<file path="config.mk">
export PLATFORM = asap7
export DESIGN_NAME = uart_rx_core
export DESIGN_NICKNAME = d
export VERILOG_FILES = /design/src/rtl/uart_pkg.sv /design/src/rtl/uart_bit_timer.sv /design/src/rtl/uart_rx_core.sv
export SDC_FILE = /design/constraint.sdc
export NUM_CORES = 1
export LEC_CHECK = 0
export BUFFER_PORTS_ARGS = -buffer_cell BUFx3_ASAP7_75t_R
export CAP_MARGIN = 5
export CORE_ASPECT_RATIO = 2
export CORE_MARGIN = 1.2
export CORE_UTILIZATION = 40
export CORNER = TC
export CTS_BUF_LIST = BUFx4_ASAP7_75t_R BUFx8_ASAP7_75t_R
export DETAILED_ROUTE_END_ITERATION = 16
export GPL_ROUTABILITY_DRIVEN = 0
export SLEW_MARGIN = 10
export SYNTH_ARGS = -nofsm -noshare
export SYNTH_HDL_FRONTEND = slang
export SYNTH_SLANG_ARGS = --single-unit
</file>
<file path="constraint.sdc">
# times in ps, capacitances in fF
create_clock -name clk -period 597 [get_ports clk]
set_input_delay 0 -clock clk [delete_from_list [all_inputs] [get_ports clk]]
set_output_delay 0 -clock clk [all_outputs]
set_load 2 [all_outputs]
</file>
<file path="src/rtl/uart_pkg.sv">
`default_nettype none
// +----------------------------------------------------------------------+
// | Module      : uart_pkg                                               |
// | Description : Shared constants, FSM state encodings and helper       |
// |               functions for the UART receiver and transmitter.       |
// | Revision    : 1.0 - initial release                                  |
// +----------------------------------------------------------------------+
package uart_pkg;

  // Width of the clk-cycles-per-bit divisor.
  localparam int DIV_W = 24;

  // Data bits per frame = dataBits + DATA_BITS_OFFSET (5..8).
  localparam int DATA_BITS_OFFSET = 5;

  // Parity-mode encodings.
  localparam logic [1:0] PAR_SPACE = 2'b00;
  localparam logic [1:0] PAR_EVEN  = 2'b01;
  localparam logic [1:0] PAR_ODD   = 2'b10;
  localparam logic [1:0] PAR_MARK  = 2'b11;

  // Receiver FSM state encodings.
  localparam logic [2:0] ST_IDLE      = 3'd0;
  localparam logic [2:0] ST_START     = 3'd1;
  localparam logic [2:0] ST_DATA      = 3'd2;
  localparam logic [2:0] ST_PARITY    = 3'd3;
  localparam logic [2:0] ST_STOP      = 3'd4;
  localparam logic [2:0] ST_WAIT_HIGH = 3'd5;

  // Parity bit a frame should carry; unused data bits must already be zero.
  function automatic logic expected_parity(input logic [1:0] mode,
                                           input logic [7:0] data);
    logic p;
    case (mode)
      PAR_SPACE: p = 1'b0;
      PAR_MARK:  p = 1'b1;
      PAR_EVEN:  p = ^data;
      default:   p = ~(^data);
    endcase
    return p;
  endfunction

  // Divisors below 2 cannot produce a half-bit point, so they are clamped.
  function automatic logic [DIV_W-1:0] eff_divisor(input logic [DIV_W-1:0] div);
    return (div < DIV_W'(2)) ? DIV_W'(2) : div;
  endfunction

endpackage
`default_nettype wire

</file>
<file path="src/rtl/uart_bit_timer.sv">
`default_nettype none
// +----------------------------------------------------------------------+
// | Module      : uart_bit_timer                                         |
// | Description : Loadable down-counter producing the half-bit strobe    |
// |               (start-bit centre) and full-bit strobes (later bits).  |
// | Revision    : 1.0 - initial release                                  |
// +----------------------------------------------------------------------+
module uart_bit_timer
  import uart_pkg::*;
(
  input  logic             clk,
  input  logic             rst,
  input  logic             load_i,
  input  logic             enable_i,
  input  logic [DIV_W-1:0] divisor_i,
  output logic             half_stb_o,
  output logic             full_stb_o
);

  logic [DIV_W-1:0] cnt_q;
  logic             run_q;
  logic             half_q;
  logic [DIV_W-1:0] w_eff;
  logic [DIV_W-1:0] w_half;
  logic             w_stb;

  assign w_eff  = eff_divisor(divisor_i);
  assign w_half = w_eff >> 1;
  assign w_stb  = run_q && enable_i && (cnt_q == '0);

  assign half_stb_o = w_stb && half_q;
  assign full_stb_o = w_stb && !half_q;

  // Count down from half a bit after load, then reload a full bit per strobe.
  always_ff @(posedge clk or negedge rst) begin
    if (!rst) begin
      cnt_q  <= '0;
      run_q  <= 1'b0;
      half_q <= 1'b0;
    end else if (load_i) begin
      cnt_q  <= w_half - DIV_W'(1);
      run_q  <= 1'b1;
      half_q <= 1'b1;
    end else if (!enable_i) begin
      run_q  <= 1'b0;
    end else if (run_q) begin
      if (cnt_q == '0) begin
        cnt_q  <= w_eff - DIV_W'(1);
        half_q <= 1'b0;
      end else begin
        cnt_q  <= cnt_q - DIV_W'(1);
      end
    end
  end

endmodule
`default_nettype wire

</file>
<file path="src/rtl/uart_rx_core.sv">
`default_nettype none
// +----------------------------------------------------------------------+
// | Module      : uart_rx_core                                           |
// | Description : UART receiver with synchronizer, configurable frame,   |
// |               parity check, break detection and a one-word holding  |
// |               register with overflow reporting.                      |
// | Revision    : 1.0 - initial release                                  |
// +----------------------------------------------------------------------+
module uart_rx_core
  import uart_pkg::*;
(
  input  logic             clk,
  input  logic             rst,
  input  logic             rx,
  input  logic [1:0]       dataBits,
  input  logic             hasParity,
  input  logic [1:0]       parityMode,
  input  logic             extraStopBit,
  input  logic [DIV_W-1:0] clockDivisor,
  output logic [8:0]       dataOut,
  output logic             dataReceived,
  output logic             parityError,
  output logic             overflow,
  // "break" is a reserved word, hence the longer name.
  output logic             breakDetected,
  input  logic             receiveData
);

  logic       sync1_q, sync2_q;
  logic [1:0] settle_q;
  logic       armed_q;
  logic       rx_s;

  logic [2:0] state_q, state_d;
  logic [2:0] bit_cnt_q, bit_cnt_d;
  logic [7:0] data_q, data_d;
  logic       par_q, par_d;

  logic [8:0] hold_q;
  logic       dr_q, pe_q, ov_q, brk_q;

  logic       w_load;
  logic       w_frame_ok;
  logic       w_break;
  logic       w_half_stb;
  logic       w_full_stb;
  logic       w_timer_en;
  logic [2:0] w_last;
  logic       w_perr;
  logic       unused_cfg;

  // The second stop bit is never sampled; the frame ends at the first one.
  assign unused_cfg = extraStopBit;

  assign rx_s       = sync2_q;
  assign w_last     = {1'b0, dataBits} + 3'(DATA_BITS_OFFSET - 1);
  assign w_timer_en = (state_q != ST_IDLE) && (state_q != ST_WAIT_HIGH);
  assign w_perr     = hasParity && (par_q != expected_parity(parityMode, data_q));

  assign dataOut       = hold_q;
  assign dataReceived  = dr_q;
  assign parityError   = pe_q;
  assign overflow      = ov_q;
  assign breakDetected = brk_q;

  // Two-flop synchronizer plus an arm flag so a start needs a prior high level.
  always_ff @(posedge clk or negedge rst) begin
    if (!rst) begin
      sync1_q  <= 1'b1;
      sync2_q  <= 1'b1;
      settle_q <= 2'b00;
      armed_q  <= 1'b0;
    end else begin
      sync1_q  <= rx;
      sync2_q  <= sync1_q;
      settle_q <= {settle_q[0], 1'b1};
      if (w_load) begin
        armed_q <= 1'b0;
      end else if ((settle_q == 2'b11) && rx_s) begin
        armed_q <= 1'b1;
      end
    end
  end

  uart_bit_timer u_timer (
    .clk        (clk),
    .rst        (rst),
    .load_i     (w_load),
    .enable_i   (w_timer_en),
    .divisor_i  (clockDivisor),
    .half_stb_o (w_half_stb),
    .full_stb_o (w_full_stb)
  );

  // Frame FSM: one sample per strobe, classification at the stop bit.
  always_comb begin
    state_d    = state_q;
    bit_cnt_d  = bit_cnt_q;
    data_d     = data_q;
    par_d      = par_q;
    w_load     = 1'b0;
    w_frame_ok = 1'b0;
    w_break    = 1'b0;
    case (state_q)
      ST_IDLE: begin
        if (armed_q && !rx_s) begin
          state_d   = ST_START;
          w_load    = 1'b1;
          bit_cnt_d = 3'd0;
          data_d    = 8'd0;
          par_d     = 1'b0;
        end
      end
      ST_START: begin
        if (w_half_stb) begin
          state_d = rx_s ? ST_IDLE : ST_DATA;
        end
      end
      ST_DATA: begin
        if (w_full_stb) begin
          data_d[bit_cnt_q] = rx_s;
          if (bit_cnt_q == w_last) begin
            state_d = hasParity ? ST_PARITY : ST_STOP;
          end else begin
            bit_cnt_d = bit_cnt_q + 3'd1;
          end
        end
      end
      ST_PARITY: begin
        if (w_full_stb) begin
          par_d   = rx_s;
          state_d = ST_STOP;
        end
      end
      ST_STOP: begin
        if (w_full_stb) begin
          if (rx_s) begin
            w_frame_ok = 1'b1;
            state_d    = ST_IDLE;
          end else begin
            w_break = (data_q == 8'd0) && !par_q;
            state_d = ST_WAIT_HIGH;
          end
        end
      end
      ST_WAIT_HIGH: begin
        if (rx_s) begin
          state_d = ST_IDLE;
        end
      end
      default: state_d = ST_IDLE;
    endcase
  end

  // FSM and shift registers.
  always_ff @(posedge clk or negedge rst) begin
    if (!rst) begin
      state_q   <= ST_IDLE;
      bit_cnt_q <= 3'd0;
      data_q    <= 8'd0;
      par_q     <= 1'b0;
    end else begin
      state_q   <= state_d;
      bit_cnt_q <= bit_cnt_d;
      data_q    <= data_d;
      par_q     <= par_d;
    end
  end

  // Holding register: acknowledge clears first, so a coincident frame is stored.
  always_ff @(posedge clk or negedge rst) begin
    if (!rst) begin
      hold_q <= 9'd0;
      dr_q   <= 1'b0;
      pe_q   <= 1'b0;
      ov_q   <= 1'b0;
      brk_q  <= 1'b0;
    end else begin
      if (receiveData) begin
        dr_q  <= 1'b0;
        pe_q  <= 1'b0;
        ov_q  <= 1'b0;
        brk_q <= 1'b0;
      end
      if (w_frame_ok) begin
        if (!dr_q || receiveData) begin
          hold_q <= {par_q, data_q};
          dr_q   <= 1'b1;
          pe_q   <= w_perr;
        end else begin
          ov_q   <= 1'b1;
        end
      end
      if (w_break) begin
        brk_q <= 1'b1;
      end
    end
  end

endmodule
`default_nettype wire

</file>
==> impl_metrics.env, run 1 <==
export IMPL_outcome="finished, final reports clean"
export IMPL_setup_violations=0
export IMPL_wl_m3_um=846
export IMPL_ys_ff_latch=59
export IMPL_design_area_um2=74.0
export IMPL_ctsLongestPathBuffers=2
export IMPL_drtPass1Iterations=4
export IMPL_num_io_pins=47
export IMPL_route_m4_wl_um=82
export IMPL_ir_worst_vdd_mv=1.81
export IMPL_grt_usage=0.0793
export IMPL_cts_tree="built"
export IMPL_drv_slew=0
export IMPL_worstMarginPinSlew_ps=164
export IMPL_maxCapViolCount=0
export IMPL_die_area_um2=221
export IMPL_fin_crit_sh=0.899
export IMPL_pre_cts_ws_ps=72.5
export IMPL_die_h_um=19.9
export IMPL_cts_max_level=3
export IMPL_p_total_w=0.000586
export IMPL_rsz0062_at_grt="no"
export IMPL_start_util=0.407
export IMPL_vias=4678
export IMPL_crit_arrival_ps=581
export IMPL_cts_root_buf="BUFx4"
export IMPL_synth_avg_cell_area_um2=0.133
export IMPL_required_ps=642
export IMPL_numCtsBuffers=9
export IMPL_n_antenna_cell=0
export IMPL_crit_path_end="u_timer.cnt_q[22]"
export IMPL_hold_path_class="primary input to register"
export IMPL_drt_initial_drc_count=137
export IMPL_worst_path_max_fanout=22
export IMPL_p_leak_nw=54.6
export IMPL_crit_reg2reg_capture="u_timer.cnt_q[22]"
export IMPL_place_area_um2=70.1
export IMPL_reg2reg_setup_slack_ps=60
export IMPL_max_slew_margin_rel=0.489
export IMPL_hold_viol_final=0
export IMPL_critPathLaunch="state_q[1]"
export IMPL_layout_setup_ws_ps=60.1
export IMPL_ys_warn_count=1
export IMPL_wl_um=1410
export IMPL_wl_m2_um=449
export IMPL_min_period_ps=537
export IMPL_final_nets=623
export IMPL_wl_per_cell_um=1.95
export IMPL_grt_pass1_vias=4497
export IMPL_r2r_cells=10
export IMPL_finalClockSkew_ps=5.03
export IMPL_die_x_um=11.1
export IMPL_insertion_delay_ps=64
export IMPL_viasPerCell=6.48
export IMPL_rows=64
export IMPL_final_setup_tns_ps=0
export IMPL_place_hpwl_um=1060
export IMPL_cts_clk_slew_worst_paths_ps=23
export IMPL_grt_first_pass_wirelength_um=2200
export IMPL_powerDensity_nw_per_um2=7920
export IMPL_max_freq_mhz=1860
export IMPL_drcViolationCount=0
export IMPL_io_buffers=45
export IMPL_final_cell_mix="TIEHIx1, DFFASRHQNx1, BUFx3, INVx1"
export IMPL_synthArstFlopShare=1.00
export IMPL_r2r_start="state_q[1]"
export IMPL_antenna_left=0
export IMPL_startpoint_type="register"
export IMPL_grt_max_degree=58
export IMPL_core_um2=150
export IMPL_grt_overflow=0
export IMPL_final_common_cell="TIEHIx1"
export IMPL_area_growth_pct=21.0
export IMPL_syn_area_um2=61.1
export IMPL_ys_seq_area_frac=0.366
export IMPL_critical_path_class="register to register"
export IMPL_drive_gt1_frac=0.318
export IMPL_synth_cells=461
export IMPL_end_kind="register"
export IMPL_synthDistinctLibCells=32
export IMPL_clock_sinks=59
export IMPL_synth_main_ff_cell="DFFASRHQNx1"
## per-stage QoR
| stage | hold WS, ps | cells | util |
|---|---|---|---|
| 2_1_floorplan | -26.7 | 520 | - |
| 3_3_place_gp | 4.10 | 677 | 0.467 |
| 3_5_place_dp | 4.13 | 677 | 0.467 |
| 4_1_cts | 0.0932 | 721 | 0.492 |
| 5_1_grt | 3.14 | 722 | 0.492 |
| 6_report | 5.86 | 722 | 0.492 |
## worst min-delay path by stage
stage | startpoint | slack, ps | cells after the start | endpoint
CTS | clockDivisor[14] | 0.09 | 6 | u_timer.cnt_q[13]
global placement | rx | 4 | 1 | sync1_q
global route | clockDivisor[4] | 3 | 5 | u_timer.cnt_q[3]
detailed placement | rx | 4 | 1 | sync1_q
finish | clockDivisor[3] | 6 | 5 | u_timer.cnt_q[2]
floorplan | rst | -27 | 0 | rx_s
## flip-flops by register name, summed over array words and instances (netlist names), 2 cells and up
name	count
bit_cnt_q	3
dataOut	9
data_q	8
settle_q	2
state_q	3
u_timer.cnt_q	24
## final cells by class
cell class | instances | area (µm²)
clock inverters | 4 | 0.306
well taps | 128 | 3.73
inverters | 49 | 2.14
tie cells | 60 | 2.62
clock buffers | 12 | 1.30
fillers | 832 | 76.3
repair buffers | 81 | 6.88
multi-input cells | 329 | 34.6
flip-flops and latches | 59 | 22.4
## Yosys cell counts, types with 2 or more instances
library cell	instances	area, µm²
DFFASRHQNx1	59	22.4
INVx1	49	2.14
AO21x1	44	3.85
NAND2x1	44	3.85
OA21x2	29	2.96
XNOR2x2	26	4.17
NOR2x1	23	2.01
AND4x1	22	2.25
OR3x1	22	1.92
BUFx2	17	1.24
OAI21x1	17	1.98
AND3x1	16	1.40
AND2x2	15	1.31
OR4x1	13	1.33
OR5x1	10	1.17
AOI21x1	9	1.05
OR2x2	8	0.700
OA22x2	6	0.875
AO32x1	5	0.583
AOI22x1	3	0.437
BUFx3	3	0.262
BUFx6f	3	0.437
OAI22x1	3	0.437
XOR2x2	3	0.481
AO221x1	2	0.292
NAND3x1	2	0.321
OA211x2	2	0.233
OA31x2	2	0.437
## critical path, cell delays in order, from the launching register on
cell and delay (ps):
DFFASRHQNx1 97, NAND3x1 38, OR3x1 85, BUFx3 64
NAND2x1 14, OA22x2 34, OR3x1 34, OR3x1 41
OR5x1 52, XNOR2x2 31, AO21x1 18
## power by group
part / internal (W) / switching (W) / total (W)
clock network: 0.0000412 / 0.0000459 / 0.0000871
logic: 0.000165 / 0.000174 / 0.000339
registers: 0.000126 / 0.0000338 / 0.000160
## repair_timing
| item | CTS | global route |
|---|---|---|
| hold buffers | 28 | 1 |
| hold endpoints to repair | 71 | 1 |
| setup buffers | 0 | 0 |
| endpoints found under the setup margin | 0 | 0 |
## per-layer routing
layer | global-route usage | share of wire | up-vias
M6 | 0 | 0 | 0
M4 | 0.0213 | 0.058 | 23
M7 | 0 | 0 | -
M1 | - | - | 1808
M2 | 0.137 | 0.32 | 2664
M5 | 0.0223 | 0.022 | 0
M3 | 0.196 | 0.60 | 183
## cells by family (layout without fill, tap and decap cells)
| group | count (synthesis) | count (layout) | synth area share |
|---|---|---|---|
| AND/OR/NAND/NOR | 175 | 175 | 0.266 |
| XOR/XNOR | 29 | 29 | 0.0761 |
| other | 1 | 60 | 0.000716 |
| buffers and inverters | 72 | 146 | 0.0668 |
| AO/OA/AOI/OAI | 125 | 125 | 0.224 |
| flip-flops | 59 | 59 | 0.366 |
(Power assumes the default switching activity.)
==> run 2: changes to the inputs <==
--- a/config.mk
+++ b/config.mk
@@ -14,6 +14,7 @@
 export CTS_BUF_LIST = BUFx4_ASAP7_75t_R BUFx8_ASAP7_75t_R
 export DETAILED_ROUTE_END_ITERATION = 16
 export GPL_ROUTABILITY_DRIVEN = 0
+export RECOVER_POWER = 50
 export SLEW_MARGIN = 10
 export SYNTH_ARGS = -nofsm -noshare
 export SYNTH_HDL_FRONTEND = slang
==> run 2 against run 1 <==
Compared with the run above:
- count of clock-buffer cells in the layout did not move
- total power barely moved
- global-route usage did not move
- non-clock buffer count did not move
- worst setup slack improved by 0.46 ps
- maximum frequency barely moved
- via count rose by 0.19%
- die area did not move
- largest power group unchanged
- highest routed layer unchanged
==> impl_metrics.env, run 2 (synthesis gave the netlist of run 1 again) <==
export IMPL_final_setup_tns_ps=0
export IMPL_max_slew_margin_rel=0.191
export IMPL_worstMarginPinSlew_ps=259
export IMPL_worst_path_max_fanout=16
export IMPL_final_common_cell="TIEHIx1"
export IMPL_die_h_um=19.9
export IMPL_ir_worst_vdd_mv=1.81
export IMPL_vias=4687
export IMPL_cp_slowest_cell="DFFASRHQNx1"
export IMPL_startpoint_type="register"
export IMPL_fin_crit_sh=0.899
export IMPL_final_util=0.491
export IMPL_reg2reg_setup_slack_ps=61
export IMPL_outcome="finished, final reports clean"
export IMPL_cts_max_level=3
export IMPL_path_cells="AND3x1 > AND3x1 > BUFx6f > NOR2x1 > AO21x1 > AO21x1 > OR4x1 > OR4x1 > XNOR2x2 > OA21x2"
export IMPL_min_period_ps=536
export IMPL_crit_reg2reg_capture="u_timer.cnt_q[19]"
export IMPL_wl_um=1410
export IMPL_finalClockSkew_ps=4.84
export IMPL_die_area_um2=221
export IMPL_critPathTopFamily="simple AND/OR/NAND/NOR gates"
export IMPL_ctsLongestPathBuffers=2
export IMPL_rsz0062_at_grt="no"
export IMPL_hold_viol_final=0
export IMPL_critPathMaxStageDelay_ps=97
export IMPL_place_hpwl_um=1060
export IMPL_max_freq_mhz=1860
export IMPL_powerDensity_nw_per_um2=7930
export IMPL_maxCapViolCount=0
export IMPL_grt_overflow=0
export IMPL_cts_setup_buffers=0
export IMPL_critical_path_class="register to register"
export IMPL_n_antenna_cell=0
export IMPL_clock_sinks=59
export IMPL_drt_initial_drc_count=131
export IMPL_die_x_um=11.1
export IMPL_required_ps=641
export IMPL_drcViolationCount=0
export IMPL_r2r_start="state_q[1]"
export IMPL_rows=64
export IMPL_crit_arrival_ps=581
export IMPL_hold_depth=5
export IMPL_cts_tree="built"
export IMPL_hold_path_class="primary input to register"
export IMPL_hold_start="clockDivisor[3]"
export IMPL_final_cell_mix="TIEHIx1, DFFASRHQNx1, INVx1, BUFx3"
export IMPL_grt_first_pass_wirelength_um=2200
export IMPL_viasPerCell=6.49
export IMPL_io_buffers=45
export IMPL_wl_per_cell_um=1.95
export IMPL_area_growth_pct=20.8
export IMPL_drv_slew=0
export IMPL_path_buf_inv=1
export IMPL_grt_usage=0.0793
export IMPL_p_leak_nw=54.2
export IMPL_hold_end="u_timer.cnt_q[2]"
export IMPL_drive_gt1_frac=0.318
export IMPL_insertion_delay_ps=64
export IMPL_end_kind="register"
export IMPL_grt_pass1_vias=4497
export IMPL_largest_reg_flops=24
export IMPL_start_util=0.407
export IMPL_final_nets=623
export IMPL_numCtsBuffers=9
export IMPL_grt_max_degree=58
export IMPL_r2r_cells=10
export IMPL_top_register="u_timer.cnt_q"
export IMPL_setup_violations=0
export IMPL_drtPass1Iterations=4
export IMPL_cts_root_buf="BUFx4"
export IMPL_cts_clk_slew_worst_paths_ps=22
export IMPL_core_um2=150
export IMPL_num_io_pins=47
export IMPL_antenna_left=0
## run 2: cell types whose count changed in the layout (fill, tap and decap cells not counted)
cell / change
BUFx8: -1
BUFx3: -5
BUFx2: +6
## run 2: timing repair
| action | in CTS | in global routing |
|---|---|---|
| setup endpoints to repair | 0 | 0 |
| hold buffers | 28 | 1 |
| hold endpoints to repair | 71 | 1 |
## run 2: where the power goes
group	switching, W	internal, W
combinational	0.000174	0.000164
sequential	0.0000339	0.000126
clock	0.0000456	0.0000412
total	0.000253	0.000332
## run 2: metal layers
metal / track usage / up-vias / wire length (µm)
M4: 0.0213 / 29 / 81
M5: 0.0223 / 0 / 32
M6: 0 / 0 / 0
M1: - / 1808 / -
M2: 0.137 / 2653 / 450
M3: 0.196 / 197 / 843
M7: 0 / - / 0
## run 2: tightest hold or removal path, delay by kind of cell
kind / cells / cell delay (ps)
buffers and inverters: 1 / 17
AO/OA/AOI/OAI: 4 / 67
## run 2: worst max path at each step
stage	from	to	slack [ps]	cells after the start
after CTS	state_q[1]	u_timer.cnt_q[19]	66	10
after floorplan	u_timer.cnt_q[10]	u_timer.cnt_q[22]	161	11
final	state_q[1]	u_timer.cnt_q[19]	61	10
after global placement	state_q[1]	u_timer.cnt_q[23]	76	10
after global routing	state_q[1]	u_timer.cnt_q[19]	50	10
after detailed placement	state_q[1]	u_timer.cnt_q[19]	72	10
## run 2: cell type report
class                   count  area, µm²
inverters                  49       2.14
flip-flops and latches     59       22.4
clock inverters             4      0.306
tie cells                  60       2.62
clock buffers              12       1.30
multi-input cells         329       34.6
fillers                   837       76.4
repair buffers             81       6.71
well taps                 128       3.73
## run 2: metrics by stage
stage	instances	power, W	worst slack, ps	hold WS, ps	cell area (µm²)
global route	722	0.000606	49.8	3.14	73.8
global placement	677	0.000489	75.6	4.10	70.1
floorplan	520	0.000456	161	-26.7	63.7
finish	722	0.000585	60.6	5.86	73.8
CTS	721	0.000586	65.9	0.0932	73.9
detailed placement	677	0.000493	72.5	4.13	70.1
==> run 3: changes to the inputs <==
--- a/config.mk
+++ b/config.mk
@@ -5,7 +5,7 @@
 export SDC_FILE = /design/constraint.sdc
 export NUM_CORES = 1
 export LEC_CHECK = 0
-export BUFFER_PORTS_ARGS = -buffer_cell BUFx3_ASAP7_75t_R
+export ABC_AREA = 1
 export CAP_MARGIN = 5
 export CORE_ASPECT_RATIO = 2
 export CORE_MARGIN = 1.2
@@ -13,6 +13,7 @@
 export CORNER = TC
 export CTS_BUF_LIST = BUFx4_ASAP7_75t_R BUFx8_ASAP7_75t_R
 export DETAILED_ROUTE_END_ITERATION = 16
+export DONT_BUFFER_PORTS = 1
 export GPL_ROUTABILITY_DRIVEN = 0
 export RECOVER_POWER = 50
 export SLEW_MARGIN = 10
==> run 3 against run 2 <==
Compared with the run above:
- global-route usage decreased by 0.077 points
- sequential power rose by 9%
- die area increased by 20%
- combinational power increased by 51%
- worst setup slack improved by 46 ps
- sequential share of layout area down 4.3 points
- count of clock-buffer cells in the layout is 1 higher
- flip-flop and latch count did not move
- clock power shrank 5.4%
- largest power group unchanged
- synthesized cell count increased by 35%
==> impl_metrics.env, run 3 <==
export IMPL_outcome="finished, final reports clean"
export IMPL_route_m4_wl_um=80
export IMPL_maxCapViolCount=0
export IMPL_insertion_delay_ps=63
export IMPL_cts_setup_buffers=0
export IMPL_synth_cells=623
export IMPL_wl_m3_um=1030
export IMPL_final_nets=766
export IMPL_holdWs_ps=2.15
export IMPL_top_register="u_timer.cnt_q"
export IMPL_max_freq_mhz=2040
export IMPL_final_common_cell="INVx1"
export IMPL_rows=71
export IMPL_die_h_um=21.8
export IMPL_ir_worst_vdd_mv=2.33
export IMPL_cts_root_buf="BUFx4"
export IMPL_rsz0062_at_grt="no"
export IMPL_synthArstFlopShare=1.00
export IMPL_start_util=0.408
export IMPL_p_leak_nw=60.2
export IMPL_hold_path_class="primary input to register"
export IMPL_critical_path_class="register to register"
export IMPL_grt_overflow=0
export IMPL_ys_seq_area_frac=0.296
export IMPL_ys_ff_latch=59
export IMPL_synth_area_leaders="DFFASRHQNx1, NAND2x1, NOR2x1, INVx1, AO21x1"
export IMPL_die_area_um2=265
export IMPL_place_area_um2=80.5
export IMPL_ys_warn_count=1
export IMPL_hold_buffers=56
export IMPL_worstMarginPinSlew_ps=279
export IMPL_path_cells="AND3x4 > AND2x4 > INVx4 > AND2x4 > AOI21x1 > NOR2x2 > INVx3 > NOR2x2 > NAND2x2 > NOR2x2 > AO21x1 > BUFx2 > AOI22x1 > BUFx2"
export IMPL_core_um2=185
export IMPL_grt_first_pass_wirelength_um=2670
export IMPL_place_hpwl_um=1280
export IMPL_clock_sinks=59
export IMPL_io_buffers=0
export IMPL_antenna_left=0
export IMPL_powerDensity_nw_per_um2=8930
export IMPL_startpoint_type="register"
export IMPL_synth_main_ff_cell="DFFASRHQNx1"
export IMPL_synth_top_area_cell="DFFASRHQNx1"
export IMPL_max_slew_margin_rel=0.129
export IMPL_required_ps=646
export IMPL_drtPass1Iterations=3
export IMPL_cts_max_level=3
export IMPL_layout_setup_ws_ps=107
export IMPL_pre_cts_ws_ps=130
export IMPL_cts_tree="built"
export IMPL_cpMostUsedCell="NOR2x2"
export IMPL_grt_max_degree=60
export IMPL_synthDistinctLibCells=41
export IMPL_wl_um=1660
export IMPL_end_kind="register"
export IMPL_min_period_ps=490
export IMPL_vias=5358
export IMPL_drt_initial_drc_count=54
export IMPL_ys_top_cells_by_count="INVx1, NAND2x1, NOR2x1, DFFASRHQNx1, AO21x1"
export IMPL_setup_violations=0
export IMPL_synth_avg_cell_area_um2=0.121
export IMPL_final_cell_mix="INVx1, NAND2x1, NOR2x1, TIEHIx1, DFFASRHQNx1"
export IMPL_viasPerCell=6.12
export IMPL_final_util=0.464
export IMPL_synth_top_area_share=0.296
export IMPL_fin_crit_sh=0.822
export IMPL_design_area_um2=86.0
export IMPL_wl_m2_um=505
export IMPL_wl_per_cell_um=1.90
export IMPL_num_io_pins=47
export IMPL_n_antenna_cell=0
export IMPL_grt_pass1_vias=5456
export IMPL_critPathMaxStageDelay_ps=77
export IMPL_cts_clk_slew_worst_paths_ps=21
export IMPL_hold_viol_final=0
export IMPL_die_x_um=12.1
export IMPL_numCtsBuffers=9
export IMPL_area_growth_pct=13.8
export IMPL_drcViolationCount=0
export IMPL_crit_arrival_ps=540
export IMPL_syn_area_um2=75.6
export IMPL_drv_slew=0
export IMPL_cp_slowest_cell="DFFASRHQNx1"
export IMPL_drive_gt1_frac=0.236
export IMPL_final_setup_tns_ps=0
export IMPL_synth_most_common_cell="INVx1"
export IMPL_finalClockSkew_ps=4.65
export IMPL_highest_layer="M5"
export IMPL_grt_usage=0.0785
export IMPL_worst_path_max_fanout=24
export IMPL_largest_reg_flops=24
export IMPL_ctsLongestPathBuffers=2
## run 3: cell types whose count changed after synthesis, sizes merged, moves of 13 or more
cell	delta
NOR2	+57
INV	+56
AND3	+26
XOR2	+13
XNOR2	-24
OAI21	+15
AND2	+14
OR4	-13
AND4	-21
AOI21	+23
NAND2	+52
OA21	-21
## run 3: worst paths after layout
path | start | end | slack [ps] | cells past startpoint
setup / recovery | state_q[2] | u_timer.cnt_q[11] | 107 | 14
hold / removal | receiveData | breakDetected | 2 | 5
setup reg to reg | state_q[2] | u_timer.cnt_q[11] | 107 | 14
hold reg to reg | sync1_q | rx_s | 47 | 1
max in group asynchronous | rst | sync1_q | 416 | 5
min in group asynchronous | rst | u_timer.cnt_q[17] | 60 | 5
## run 3: final cells by class
cell class	count	area (µm²)
multi-input cells	439	46.5
inverters	105	4.71
clock buffers	13	1.40
well taps	142	4.14
repair buffers	58	4.29
flip-flops and latches	59	22.4
fillers	1013	99.3
tie cells	60	2.62
## run 3: worst max-delay path, delay by kind of cell, from the launching register on
kind	cells	cell delay, ps
buffers and inverters	4	90
and+or+nand+nor	7	235
DFF	1	77
AOI/OAI and AO/OA	3	66
## run 3: routing by layer
| metal | up-vias | track usage |
|---|---|---|
| M5 | 0 | 0.0227 |
| M1 | 2131 | - |
| M3 | 199 | 0.202 |
| M6 | 0 | 0 |
| M2 | 2987 | 0.133 |
| M7 | - | 0 |
| M4 | 41 | 0.0141 |
## run 3: power by group
part	internal (W)	leakage, nW	switching, W
combinational	0.000201	48.5	0.000310
sequential	0.000141	10.1	0.0000339
clock	0.0000414	1.67	0.0000407
## run 3: logic make-up (layout without fill, tap and decap cells)
group / count (synthesis) / count (layout) / synth area share
flops: 59 / 59 / 0.296
buf+inv: 124 / 176 / 0.0882
simple gates: 277 / 277 / 0.371
other cells: 1 / 60 / 0.000579
xor+xnor: 18 / 18 / 0.0395
compound gates: 144 / 144 / 0.205
## run 3: metrics by stage
stage / std cells / power [W]
finish: 876 / 0.000768
global route: 876 / 0.000799
CTS: 876 / 0.000769
detailed placement: 807 / 0.000664
global placement: 807 / 0.000657
floorplan: 682 / 0.000624
